[config.mk]
export PLATFORM = asap7
export DESIGN_NAME = aes_block_serializer
export DESIGN_NICKNAME = d
export VERILOG_FILES = /design/src/rtl/aes_stream_pkg.sv /design/src/rtl/aes_block_buffer.sv /design/src/rtl/aes_block_serializer.sv
export SDC_FILE = /design/constraint.sdc
export NUM_CORES = 1
export LEC_CHECK = 0
export BUFFER_PORTS_ARGS = -buffer_cell BUFx2_ASAP7_75t_R
export CAP_MARGIN = 20
export CORE_MARGIN = 1
export CORE_UTILIZATION = 45
export CORNER = WC
export DETAILED_ROUTE_END_ITERATION = 10
export PLACE_DENSITY = 0.72
export REMOVE_ABC_BUFFERS = 1
export SYNTH_ARGS = -nofsm -noshare
export SYNTH_HDL_FRONTEND = slang
export SYNTH_SLANG_ARGS = --single-unit
[constraint.sdc]
# times in ps, capacitances in fF
create_clock -name clk -period 460 [get_ports clk]
set_clock_uncertainty 20 [all_clocks]
set_input_delay 46 -clock clk [delete_from_list [all_inputs] [get_ports clk]]
set_output_delay 46 -clock clk [all_outputs]
set_load 0.5 [all_outputs]
[src/rtl/aes_stream_pkg.sv]
// aes_stream_pkg
// Shared widths, data types and serializer state encoding for the AES
// block/word stream blocks.
//   WORD_W        : width of one output word (32)
//   BLOCK_W       : width of one AES block (128)
//   WORDS_PER_BLK : words per block (4)
//   word_t/block_t: data types for words and blocks
//   ser_state_e   : serializer FSM states {IDLE, SHIFT}
package aes_stream_pkg;
  localparam int WORD_W        = 32;
  localparam int BLOCK_W       = 128;
  localparam int WORDS_PER_BLK = 4;

  typedef logic [WORD_W-1:0]  word_t;
  typedef logic [BLOCK_W-1:0] block_t;

  typedef enum logic {
    IDLE  = 1'b0,
    SHIFT = 1'b1
  } ser_state_e;
endpackage

[src/rtl/aes_block_buffer.sv]
// aes_block_buffer
// Single-entry 128-bit holding register with a full flag. Holds a block that
// arrived while the serializer was still shifting out the previous one.
// Ports:
//   clk, reset_n : clock, asynchronous active-low reset
//   i_load       : capture i_data and set full (only issued while empty)
//   i_data       : block to capture
//   i_unload     : release the held block (only issued while full)
//   o_data       : held block
//   o_full       : entry occupied
module aes_block_buffer
  import aes_stream_pkg::*;
(
  input  logic   clk,
  input  logic   reset_n,
  input  logic   i_load,
  input  block_t i_data,
  input  logic   i_unload,
  output block_t o_data,
  output logic   o_full
);

  block_t r_data;
  logic   r_full;

  always_ff @(posedge clk or negedge reset_n) begin
    if (!reset_n) begin
      r_data <= '0;
      r_full <= 1'b0;
    end else begin
      if (i_unload) begin
        r_full <= 1'b0;
      end
      // Load wins over unload; the parent never issues both together.
      if (i_load) begin
        r_data <= i_data;
        r_full <= 1'b1;
      end
    end
  end

  assign o_data = r_data;
  assign o_full = r_full;

endmodule

[src/rtl/aes_block_serializer.sv]
// aes_block_serializer
// Accepts 128-bit AES blocks and emits each as four 32-bit words, most
// significant word first. A one-entry pending buffer lets back-to-back
// blocks stream with no bubble between them.
// Optional feature macro: AES_SER_BLKCNT_EN adds the blk_count port, a
// wrapping count of completed blocks.
// Ports:
//   clk, reset_n  : clock, asynchronous active-low reset
//   blk_in        : block data, word 0 = blk_in[127:96]
//   blk_valid     : blk_in valid
//   blk_ready     : block accepted when blk_valid && blk_ready
//   word_out      : current word (0 when idle)
//   word_valid    : word_out valid
//   word_ready    : sink accepts when word_valid && word_ready
//   word_idx      : index of word_out within its block
//   word_last     : high with the last word of a block
//   busy          : shifting or pending buffer occupied
//   blk_count     : completed blocks (AES_SER_BLKCNT_EN only)
//   dbg_state     : current FSM state, for observation
// Handshake: a transfer happens on a rising edge where valid && ready; a
// producer holds valid and data until that edge, and ready depends only on
// registered state (never combinationally on the other side's valid/ready).
module aes_block_serializer
  import aes_stream_pkg::*;
#(
  parameter int CNT_W = 16
) (
  input  logic             clk,
  input  logic             reset_n,
  input  block_t           blk_in,
  input  logic             blk_valid,
  output logic             blk_ready,
  output word_t            word_out,
  output logic             word_valid,
  input  logic             word_ready,
  output logic [1:0]       word_idx,
  output logic             word_last,
  output logic             busy,
`ifdef AES_SER_BLKCNT_EN
  output logic [CNT_W-1:0] blk_count,
`endif
  output ser_state_e       dbg_state
);

  ser_state_e r_state, w_state_nxt;
  block_t     r_sreg, w_sreg_nxt;
  logic [1:0] r_cnt, w_cnt_nxt;

  logic   w_pend_full;
  block_t w_pend_data;
  logic   w_acc;
  logic   w_wx;
  logic   w_lx;
  logic   w_direct;
  logic   w_pend_load;
  logic   w_pend_unload;

  assign blk_ready  = !w_pend_full;
  assign word_valid = (r_state == SHIFT);
  assign word_out   = r_sreg[BLOCK_W-1 -: WORD_W];
  assign word_idx   = r_cnt;
  assign word_last  = (r_state == SHIFT) && (r_cnt == 2'd3);
  assign busy       = (r_state == SHIFT) || w_pend_full;
  assign dbg_state  = r_state;

  assign w_acc = blk_valid && blk_ready;
  assign w_wx  = word_valid && word_ready;
  assign w_lx  = w_wx && (r_cnt == 2'd3);

  // An accepted block goes straight into the shift register when nothing is
  // being shifted or the current block finishes this cycle; otherwise it
  // waits in the pending buffer. Pending is empty whenever w_acc is high.
  assign w_direct      = (r_state == IDLE) || w_lx;
  assign w_pend_load   = w_acc && !w_direct;
  assign w_pend_unload = w_lx && w_pend_full;

  aes_block_buffer u_pend (
    .clk      (clk),
    .reset_n  (reset_n),
    .i_load   (w_pend_load),
    .i_data   (blk_in),
    .i_unload (w_pend_unload),
    .o_data   (w_pend_data),
    .o_full   (w_pend_full)
  );

  always_ff @(posedge clk or negedge reset_n) begin
    if (!reset_n) begin
      r_state <= IDLE;
      r_sreg  <= '0;
      r_cnt   <= 2'd0;
    end else begin
      r_state <= w_state_nxt;
      r_sreg  <= w_sreg_nxt;
      r_cnt   <= w_cnt_nxt;
    end
  end

  always_comb begin
    w_state_nxt = r_state;
    w_sreg_nxt  = r_sreg;
    w_cnt_nxt   = r_cnt;
    case (r_state)
      IDLE: begin
        if (w_acc) begin
          w_sreg_nxt  = blk_in;
          w_cnt_nxt   = 2'd0;
          w_state_nxt = SHIFT;
        end
      end
      SHIFT: begin
        if (w_lx) begin
          w_cnt_nxt = 2'd0;
          if (w_pend_full) begin
            w_sreg_nxt = w_pend_data;
          end else if (w_acc) begin
            w_sreg_nxt = blk_in;
          end else begin
            // Clearing sreg keeps word_out at zero while idle.
            w_sreg_nxt  = '0;
            w_state_nxt = IDLE;
          end
        end else if (w_wx) begin
          w_sreg_nxt = {r_sreg[BLOCK_W-WORD_W-1:0], {WORD_W{1'b0}}};
          w_cnt_nxt  = r_cnt + 2'd1;
        end
      end
      default: begin
        w_state_nxt = IDLE;
      end
    endcase
  end

`ifdef AES_SER_BLKCNT_EN
  logic [CNT_W-1:0] r_blk_count;

  always_ff @(posedge clk or negedge reset_n) begin
    if (!reset_n) begin
      r_blk_count <= '0;
    end else if (w_lx) begin
      r_blk_count <= r_blk_count + 1'b1;
    end
  end

  assign blk_count = r_blk_count;
`endif

endmodule

# Yosys cells after proc, flatten, opt, wreduce, memory -nomap -nowiden
# Index checks and enable logic that the tools add are counted.
[word_totals]
wordCells = 38
reg_bits = 260
input_bits = 132
output_inout_bits = 39
[classes]
muxes = 16
eq_ne = 3
addsub = 1
n_reduce_logical = 12
bitwise = 1
[op_table]
columns = ["op", "count"]
rows = [
  ["$mux 128", 5],
  ["$pmux 128 s2", 1],
  ["$logic_and 1x1->1", 6],
  ["$mux 2", 3],
  ["$mux 1", 5],
  ["$pmux 2 s2", 1],
  ["$ne 3x1->1 const B", 1],
  ["$add 2x1->2 const B", 1],
  ["$eq 2x2->1 const B", 1],
  ["$logic_not 1->1", 2],
  ["$logic_or 1x1->1", 2],
  ["$ne 2x2->1 const B", 1],
  ["$pmux 1 s2", 1],
  ["$reduce_and 2->1", 1],
  ["$reduce_bool 2->1", 1],
  ["$not 1->1", 1],
]

# Logic depth before layout (Yosys ltp)
# Gate-level depths: netlist (run 1).
[depth]
word_depth = 6
ltp_mapped = 7
mapped_depth_nobuf = 4

# Modules after synthesis
# From an unflattened synthesis (run 1), not the netlist that was laid out.
[hier_totals]
cells_unflattened = 1539
area_unflattened_um2 = 222.520
[modules_own_cells]
columns = ["module", "seq_area_each_um2", "instances", "area_each_um2", "cells_per_inst"]
rows = [
  ["aes_block_serializer", 49.659, 1, 139.254, 994],
  ["aes_block_buffer", 48.901, 1, 83.266, 545],
]

# Least setup slack after synthesis (run 1)
# Ideal clock, no wire load.
[synth_timing]
path_type = "register -> register"
startpoint = "reg r_state (netlist: dbg_state)"
endpoint = "reg r_sreg[126]"
period_less_slack_ps = 422.2
path_buffers = 3
required_time_ps = 406.0
path_slack_ps = 37.8
t_arrival_ps = 368.1
setup_time_ps = 34.0
path_stages_with_launch = 8
path_cell_list = "DFFASRHQNx1 > BUFx12f > NOR2x1 > AND4x2 > BUFx6f > BUFx4f > AO221x1 > OA22x2"
[synth_between]
elab_chain_len = 4
word_cells_on_any_way = 8
cone_classes = "eq/ne: 2; mux: 2; bitwise: 1; reduce/logical: 3"
[synth_rtl]
columns = ["element", "line", "rtl"]
rows = [
  ["start, declared", "aes_block_serializer.sv:45", "ser_state_e r_state, w_state_nxt;"],
  ["start signal, assigned", "aes_block_serializer.sv:93", "r_state <= w_state_nxt;"],
  ["$logic_and 1x1->1", "aes_block_serializer.sv:67", "assign w_wx = word_valid && word_ready;"],
  ["$logic_and 1x1->1", "aes_block_serializer.sv:68", "assign w_lx = w_wx && (r_cnt == 2'd3);"],
  ["$mux 128 or $ne 3x1->1 (tied branches)", "n/a", ""],
  ["$pmux 128 s2 or $reduce_and 2->1 (tied branches)", "n/a", ""],
  ["end signal, assigned", "aes_block_serializer.sv:94", "r_sreg <= w_sreg_nxt;"],
  ["end, declared", "aes_block_serializer.sv:46", "block_t r_sreg, w_sreg_nxt;"],
]
# Several ways; a longest one is shown, not always the timed one.
# A chain may end at the register's enable or synchronous reset.

# Worst setup path after layout (run 1)
[layout_timing]
startpoint = "reg r_state (netlist: dbg_state)"
endpoint = "reg r_sreg[109]"
# The elaborated chain is that of the path after synthesis.

==> flow_metrics.tcl, run 1 <==
set metrics [dict create \
    crit_type "reg2reg" \
    cts-root-buf "BUFx4" \
    gp_congestion 0.540 \
    ff_latch_area_um2 98.6 \
    port_buffers 170 \
    p_switching_mw 0.238 \
    cts_tree "done" \
    crit_fanout 70 \
    die_area_um2 527 \
    hp-start "blk_in[85]" \
    reg2reg_to "r_sreg[109]" \
    wl_m3_um 2500 \
    grt_overflow 0 \
    setup_tns_ps -411 \
    grt_pass1_wl_um 7830 \
    leakage_nw 3100 \
    power_frac_comb_pct 12.8 \
    clk_pin_slew_ps 23 \
    crit_path_start_kind "flop" \
    endpoint_kind "flop" \
    start_util_pct 45.5 \
    rr_worst_depth 5 \
    slowest_stage "DFFASRHQNx1" \
    maxCapViolations 0 \
    drc_errors 0 \
    max_stage_delay_ps 107 \
    yosysSeqAreaShare_pct 49.8 \
    grt_max_degree 76 \
    firstDrtPassIters 4 \
    status "finished, violations left" \
    rsz0062_at_grt "true" \
    m2_length_um 1750 \
    fmax_ghz 2.09 \
    avgSynthCellArea_um2 0.147 \
    reg2reg_from "dbg_state" \
    synth.distinct_cells 31 \
    violations "setup timing" \
    worst_pin_slew_ps 251 \
    hold_path_end "u_pend.o_data[85]" \
    max-slew-margin-rel_pct 21.4 \
    grt_pass1_vias 15600 \
    yosys_warnings 1 \
    intPower_mw 0.636 \
    grt_use_total_pct 11.1 \
    dp_hpwl_um 2880 \
    n_fill_cell 2112 \
    min_period_ps 479 \
    row_count 77 \
    die_x_um 23.0 \
    antenna_left 0 \
    areaGrowthSynthToFinish_pct 34.5 \
    ir_drop_mv 2.12 \
    powerDensity_mw_per_mm2 3300 \
    finalHoldViolCount 0 \
    slew_violations 0 \
    io_pins 171 \
    fp.dieH_um 23.0 \
    synthCells 1348 \
    highest_layer "M5" \
    fin_crit_sh_pct 104 \
    drt_iter0_drc 447 \
    worstPathArrival_ps 563 \
    post-place-ws_ps -3.40 \
    fin_util_pct 61.2 \
    clock-sinks 260 \
    required_ps 544 \
    holdPathStages 6 \
    clock_latency_ps 142 \
    path_cells "BUFx3, BUFx2, BUFx8, OA21x2, OA22x2" \
    multiInputGateArea_um2 74.8 \
    switching_share_pct 27.1 \
    dpl_cell_area_um2 222 \
    nets 2325 \
    avgViaCountPerCell 7.05 \
    crit_family "buffers and inverters" \
    htree_levels 2 \
    numCtsBuffers 35 \
    clk_path_buf_depth 3 \
    p_seq_share_pct 34.8 \
    layout_setup_ws_ps -18.8 \
    ys_ff_latch 260 \
    hold_path_class "in2reg" \
    n_antenna_cell 0 \
    syn_area_um2 198 \
    wl_um 5030 \
    drt-wirelength-per-cell_um 2.12 \
    setup_viol 40 \
    whs_ps 12.4 \
    power_frac_clock_pct 52.4 \
    r2r_setup_slack_ps -19 \
    drive_above_1_share_pct 45.3 \
    stdcell_area_um2 266 \
    critPathBufInv 3 \
    via_count 16700 \
    dr_wl_m4_um 636 \
    core_area_um2 434 \
]
## cells by family after synthesis
family | synth area share, %
other | 0.0221
buffers and inverters | 12.4
AO/OA/AOI/OAI | 31.2
flip-flops | 49.8
XOR/XNOR | 0.0811
AND/OR/NAND/NOR | 6.53
## state kept, by name, summed over array words and instances, names as in the netlist
register / cells
u_pend.o_data: 128
r_sreg: 128
dbg_state: 1
u_pend.o_full: 1
word_idx: 2
## tightest hold or removal path, delay by kind of cell
kind	cells	cell delay (ps)
AND/OR/NAND/NOR	1	22
AO/OA/AOI/OAI	1	26
buffers and inverters	4	104
## per-stage QoR
step           cells  power (mW)
2_1_floorplan   1448       0.341
3_3_place_gp    1850       0.375
3_5_place_dp    1850       0.375
4_1_cts         2299       0.872
5_1_grt         2371       0.905
6_report        2371       0.877
## cell usage in the layout, fill, tap and decap left out, drive strengths merged
| cell type | netlist | routed |
|---|---|---|
| INV | 260 | 260 |
| AND3 | 129 | 129 |
| OA31 | 1 | 1 |
| AO221 | 95 | 95 |
| AO32 | 1 | 1 |
| XOR2 | 1 | 1 |
| OA22 | 94 | 94 |
| OR5 | 1 | 1 |
| TIEHI | 1 | 260 |
| AND2 | 2 | 2 |
| BUF | 159 | 769 |
| DFFASRHQN | 260 | 260 |
| AND4 | 2 | 2 |
| AOI21 | 1 | 1 |
| OA21 | 132 | 132 |
| AO21 | 130 | 130 |
| AOI22 | 32 | 32 |
| OAI21 | 35 | 35 |
| OR3 | 4 | 4 |
| OR4 | 1 | 1 |
| NAND2 | 4 | 4 |
| NOR2 | 3 | 3 |
## power by group through the flow
stage	combinational [mW]	sequential (mW)	clock, mW
finish	0.112	0.306	0.460
global route	0.118	0.305	0.482
CTS	0.103	0.306	0.463
detailed placement	0.0619	0.313	0
global placement	0.0618	0.313	0
floorplan	0.0276	0.313	0
## area by class of cell
cell class / count / area share [%]
well taps: 154 / 1.69
inverters: 260 / 4.32
clock buffers: 61 / 3.27
repair buffers: 708 / 21.3
multi-input cells: 668 / 28.1
flip-flops and latches: 260 / 37.1
tie cells: 260 / 4.28
## worst max-delay path by stage
stage          cells after the start                  to  slack (ps)  startpoint
2_1_floorplan                      4  u_pend.o_data[105]       -1531   dbg_state
3_3_place_gp                       6         r_sreg[108]           4   dbg_state
3_5_place_dp                       5          r_sreg[81]          -3   dbg_state
4_1_cts                            7         r_sreg[110]          -3   dbg_state
5_1_grt                            7         r_sreg[110]         -10   dbg_state
6_report                           5         r_sreg[109]         -19   dbg_state
## metal layers
layer,global-route usage [%],up-vias
M7,0,-
M1,-,6058
M3,22.5,1391
M5,2.15,0
M2,27.1,9100
M6,0,0
M4,2.76,156
## cell usage after synthesis
cell / number / area (um^2)
OR4x1: 1 / 0.102
AO21x1: 130 / 11.4
BUFx2: 102 / 7.44
NOR2x1: 3 / 0.262
AOI21x1: 1 / 0.117
XOR2x2: 1 / 0.160
INVx3: 1 / 0.0729
OR5x1: 1 / 0.117
AO221x1: 95 / 13.9
BUFx4f: 7 / 0.816
OA31x2: 1 / 0.219
INVx1: 257 / 11.2
OAI21x1: 35 / 4.08
AND4x2: 1 / 0.117
AND4x1: 1 / 0.102
AOI22x1: 32 / 4.67
AND3x1: 129 / 11.3
OA21x2: 132 / 13.5
INVx5: 1 / 0.102
NAND2x1: 4 / 0.350
INVx2: 1 / 0.0583
OA22x2: 94 / 13.7
AND2x2: 1 / 0.0875
AND2x4: 1 / 0.146
BUFx12f: 1 / 0.262
TIEHIx1: 1 / 0.0437
AO32x1: 1 / 0.117
OR3x1: 4 / 0.350
DFFASRHQNx1: 260 / 98.6
BUFx3: 46 / 4.02
BUFx6f: 3 / 0.437
## timing repair
item,4_1_cts,5_1_grt
cloned,0,1
setup endpoints to repair,62,171
endpoints found under the hold margin,519,110
pin swaps,0,6
setup buffers,4,9
hold buffers,384,62
Power figures use the tool's default switching activity.
==> inputs of run 2 (changes only) <==
PLACE_DENSITY = 0.63   (was 0.72)
==> run 2 against run 1 <==
The run still ends with setup timing unresolved. Clock power shrank 5.0%. Cell count grew 1.3%. Sequential power is essentially flat. Worst setup slack gained 10 ps. First-iteration DRC count shrank 34%. Sequential share of layout area shrank 0.23 points. Hold slack lost 7.8 ps. Wire length shrank 1.5%. Maximum frequency grew 2.2%. Die area is the same. Combinational power is essentially flat.
==> flow_metrics.tcl, run 2 (synthesis gave the netlist of run 1 again) <==
set metrics [dict create \
    power_frac_comb_pct 13.0 \
    layout_setup_ws_ps -8.62 \
    cts-root-buf "BUFx4" \
    m2_length_um 1830 \
    dr_wl_m4_um 500 \
    drc_errors 0 \
    final_cell_mix "696 x BUFx2, 260 x DFFASRHQNx1, 260 x TIEHIx1" \
    reg2reg_from "u_pend.o_full" \
    violations "setup timing" \
    n_fill_cell 2274 \
    power_frac_clock_pct 51.2 \
    p_switching_mw 0.232 \
    r2r_setup_slack_ps -9 \
    instances_no_fill 2401 \
    final_common_cell "BUFx2" \
    powerDensity_mw_per_mm2 3190 \
    gp_congestion 0.547 \
    crit_path_end "u_pend.o_data[60]" \
    endpoint_kind "flop" \
    hold_path_class "in2async" \
    max-slew-margin-rel_pct 13.1 \
    crit_type "reg2reg" \
    clk_path_buf_depth 3 \
    fmax_ghz 2.13 \
    grt_overflow 0 \
    leakage_nw 3160 \
    intPower_mw 0.618 \
    drive_above_1_share_pct 46.2 \
    finalHoldViolCount 0 \
    crit_path_start_kind "flop" \
    n_antenna_cell 0 \
    ff_latch_area_um2 98.6 \
    slew_violations 0 \
    cp-startpoint "u_pend.o_full" \
    ir_drop_mv 1.81 \
    multiInputGateArea_um2 74.8 \
    clk_pin_slew_ps 21 \
    dpl_cell_area_um2 220 \
    highest_layer "M5" \
    rsz0062_at_grt "true" \
    clock_latency_ps 141 \
    areaGrowthSynthToFinish_pct 35.3 \
    start_util_pct 45.5 \
    switching_share_pct 27.2 \
    worst_pin_slew_ps 278 \
    row_count 77 \
    maxCapViolations 0 \
    firstDrtPassIters 4 \
    antenna_left 0 \
    grt_max_degree 98 \
    stdcell_area_um2 268 \
    status "finished, violations left" \
    fin_crit_sh_pct 102 \
    avgViaCountPerCell 6.94 \
    p_seq_share_pct 35.8 \
    min_period_ps 469 \
    dp_hpwl_um 2830 \
    htree_levels 2 \
    grt_pass1_vias 15000 \
    fin_util_pct 61.6 \
    setup_viol 33 \
    via_count 16700 \
    dpl.cell_count 1834 \
    core_area_um2 434 \
    wl_um 4960 \
    wl_m3_um 2500 \
    cts_tree "done" \
    die_area_um2 527 \
    port_buffers 170 \
    fp.dieH_um 23.0 \
    io_pins 171 \
    crit_fanout 97 \
    die_x_um 23.0 \
    reg2reg_to "u_pend.o_data[60]" \
    rr_worst_depth 5 \
    clock-sinks 260 \
    drt-wirelength-per-cell_um 2.06 \
    required_ps 545 \
    nets 2362 \
    grt_use_total_pct 10.9 \
    grt_pass1_wl_um 7610 \
    worstPathArrival_ps 554 \
    drt_iter0_drc 293 \
    numCtsBuffers 35 \
]
run 2: layout make-up:
type,count,area share (%)
Clock buffer,54,3.00
Inverter,260,4.29
Multi-Input combinational cell,668,28.0
Sequential cell,260,36.8
Tap cell,154,1.68
Tie cell,260,4.25
Timing Repair Buffer,745,22.0
run 2: how the worst min path moves through the flow:
| stage | start | endpoint | cells after the start |
|---|---|---|---|
| 2_1_floorplan | reset_n | dbg_state | 0 |
| 3_3_place_gp | reset_n | r_sreg[107] | 1 |
| 3_5_place_dp | reset_n | r_sreg[107] | 1 |
| 4_1_cts | blk_in[35] | u_pend.o_data[35] | 3 |
| 5_1_grt | reset_n | r_sreg[107] | 5 |
| 6_report | reset_n | r_sreg[107] | 5 |
run 2: per-layer routing:
layer  vias to the layer above  global-route usage (%)
M1                        6125                       -
M2                        9277                    26.4
M3                        1106                    22.3
M4                         143                    2.52
M5                           0                    2.14
M6                           0                       0
M7                           -                       0
run 2: power groups by stage:
stage	sequential (mW)	combinational (mW)	clock, mW
after floorplan	0.313	0.0276	0
after global placement	0.313	0.0621	0
after detailed placement	0.313	0.0623	0
after CTS	0.306	0.0967	0.441
after global routing	0.305	0.117	0.462
final	0.306	0.111	0.437
run 2: per-stage QoR:
| stage | setup slack (ps) | TNS [ps] | hold WS (ps) | power (mW) |
|---|---|---|---|---|
| after floorplan | -1531 | -344506 | -2.25 | 0.341 |
| after global placement | 6.39 | 0 | 50.4 | 0.375 |
| after detailed placement | -2.90 | -23.2 | 50.5 | 0.375 |
| after CTS | -7.77 | -62.4 | -64.0 | 0.844 |
| after global routing | -10.7 | -72.1 | -2.47 | 0.884 |
| final | -8.62 | -140 | 4.59 | 0.853 |
run 2: critical path, stage by stage, from the launching register on:
cell and delay (ps):
DFFASRHQNx1 109, AND2x4 44, BUFx6f 83, AND3x1 65
BUFx2 28, AO21x1 22
run 2: what timing repair did:
action,in CTS,in global routing
gates cloned,0,2
pin swaps,0,0
setup endpoints to repair,27,162
setup buffers,4,11
hold endpoints to repair,519,147
hold buffers,379,117
==> inputs of run 3 (changes only) <==
REMOVE_ABC_BUFFERS = not set   (was 1)
TNS_END_PERCENT = 30   (was not set)
==> run 3 against run 2 <==
The run still ends with setup timing unresolved. Via count shrank 0.13%. Maximum frequency grew 0.16%. Count of clock-buffer cells in the layout grew 4.
==> flow_metrics.tcl, run 3 (synthesis gave the netlist of run 1 again) <==
set metrics [dict create \
    grt_pass1_vias 14700 \
    m2_length_um 1980 \
    finalHoldViolCount 0 \
    clock-sinks 260 \
    crit_path_start_kind "flop" \
    r2r_setup_slack_ps -8 \
    grt_pass1_wl_um 7750 \
    slowest_stage "DFFASRHQNx1" \
    clk_pin_slew_ps 22 \
    n_fill_cell 2309 \
    row_count 77 \
    status "finished, violations left" \
    hp-start "blk_in[105]" \
    n_antenna_cell 0 \
    rsz0062_at_grt "true" \
    gp_congestion 0.561 \
    antenna_left 0 \
    grt_use_m3_pct 21.7 \
    worstPathArrival_ps 552 \
    crit_family "buffers and inverters" \
    io_pins 171 \
    path_cells "BUFx2, INVx5, OA31x2, BUFx4, AND3x1, BUFx2, AO21x1" \
    instances_no_fill 2370 \
    crit_fanout 32 \
    path_depth 7 \
    maxCapViolations 0 \
    cpMostUsedCell "BUFx2" \
    drt-wirelength-per-cell_um 2.14 \
    drc_errors 0 \
    dp_hpwl_um 3040 \
    fin_util_pct 60.7 \
    wl_um 5070 \
    via_count 16600 \
    nets 2326 \
    numCtsBuffers 34 \
    fp.dieH_um 23.0 \
    rr_worst_depth 7 \
    slew_violations 0 \
    cts-root-buf "BUFx4" \
    critPathBufInv 4 \
    final_cell_mix "673 x BUFx2, 260 x DFFASRHQNx1, 260 x TIEHIx1" \
    dpl.cell_count 1834 \
    ir_drop_mv 1.83 \
    max_stage_delay_ps 101 \
    drt_iter0_drc 365 \
    die_area_um2 527 \
    leakage_nw 3020 \
    dr_wl_m4_um 547 \
    reg2reg_to "u_pend.o_data[67]" \
    firstDrtPassIters 4 \
    grt_use_total_pct 11.2 \
    fin_crit_sh_pct 102 \
    powerDensity_mw_per_mm2 3280 \
    clk_path_buf_depth 3 \
    crit_type "reg2reg" \
    endpoint_kind "flop" \
    avgViaCountPerCell 7.02 \
    reg2reg_from "dbg_state" \
    grt_overflow 0 \
    die_x_um 23.0 \
    wl_m3_um 2410 \
    required_ps 544 \
    hold_path_class "in2reg" \
    grt_max_degree 79 \
    final_common_cell "BUFx2" \
    max-slew-margin-rel_pct 18.9 \
    cts_tree "done" \
    m4_usage_pct 2.37 \
    setup_viol 30 \
    start_util_pct 45.5 \
    min_period_ps 468 \
    violations "setup timing" \
    drive_above_1_share_pct 45.4 \
    m2_usage_pct 28.5 \
    hold_path_end "u_pend.o_data[105]" \
    core_area_um2 434 \
    holdPathStages 5 \
    worst_pin_slew_ps 259 \
    fmax_ghz 2.14 \
    areaGrowthSynthToFinish_pct 33.4 \
    layout_setup_ws_ps -7.90 \
    post-place-ws_ps -12.6 \
    clock_latency_ps 138 \
    grt-busiest-layer "M2" \
    htree_levels 2 \
    port_buffers 170 \
]
## run 3: cell count changes in the layout (fill, tap and decap cells not counted), moves of 2 or more
cell	change
BUFx2	-23
BUFx12f	-6
BUFx6f	-5
BUFx5	+2
## run 3: per-layer routing
metal	part of all wire (%)	vias up
M1	-	6058
M5	2.7	4
M6	0.039	2
M2	39	9167
M7	0	-
M4	11	131
M3	47	1267
## run 3: final cells by class
type	instances	area (um^2)	area share (%)
clock buffer	58	8.41	3.19
inverter	260	11.5	4.35
tie	260	11.4	4.31
timing repair buffer	710	54.8	20.8
sequential	260	98.6	37.4
multi-input combinational	668	74.8	28.3
tap	154	4.49	1.70
## run 3: worst max path at each step
stage                             start           endpoint  slack, ps
after global routing          dbg_state  u_pend.o_data[67]        -13
after floorplan               dbg_state        r_sreg[126]         38
after detailed placement  u_pend.o_full         r_sreg[54]        -13
after global placement    u_pend.o_full         r_sreg[54]        -13
final                         dbg_state  u_pend.o_data[67]         -8
after CTS                     dbg_state               busy         -4
## run 3: worst min-delay path, stage by stage
cell and delay [ps]:
BUFx2 23, BUFx2 26, BUFx2 27, BUFx2 32, OA21x2 37
## run 3: repair_timing
action,4_1_cts,5_1_grt
endpoints found under the setup margin,107,164
pin swaps,0,1
endpoints found under the hold margin,436,140
hold buffers,380,93
setup buffers,2,3
## run 3: power breakdown
group	internal (mW)	total, mW	switching [mW]	leakage [nW]
Clock	0.264	0.449	0.185	152
Sequential	0.305	0.306	0	512
Combinational	0.0595	0.111	0.0488	2350
## run 3: metrics by stage
step	TNS [ps]	hold slack, ps	power [mW]	instance area, um^2
floorplan	0	-2.25	0.341	209
global placement	-378	51.2	0.375	220
detailed placement	-352	51.1	0.375	220
CTS	-4.52	-29.1	0.857	256
global route	-828	3.39	0.894	264
finish	-67.5	11.3	0.865	264
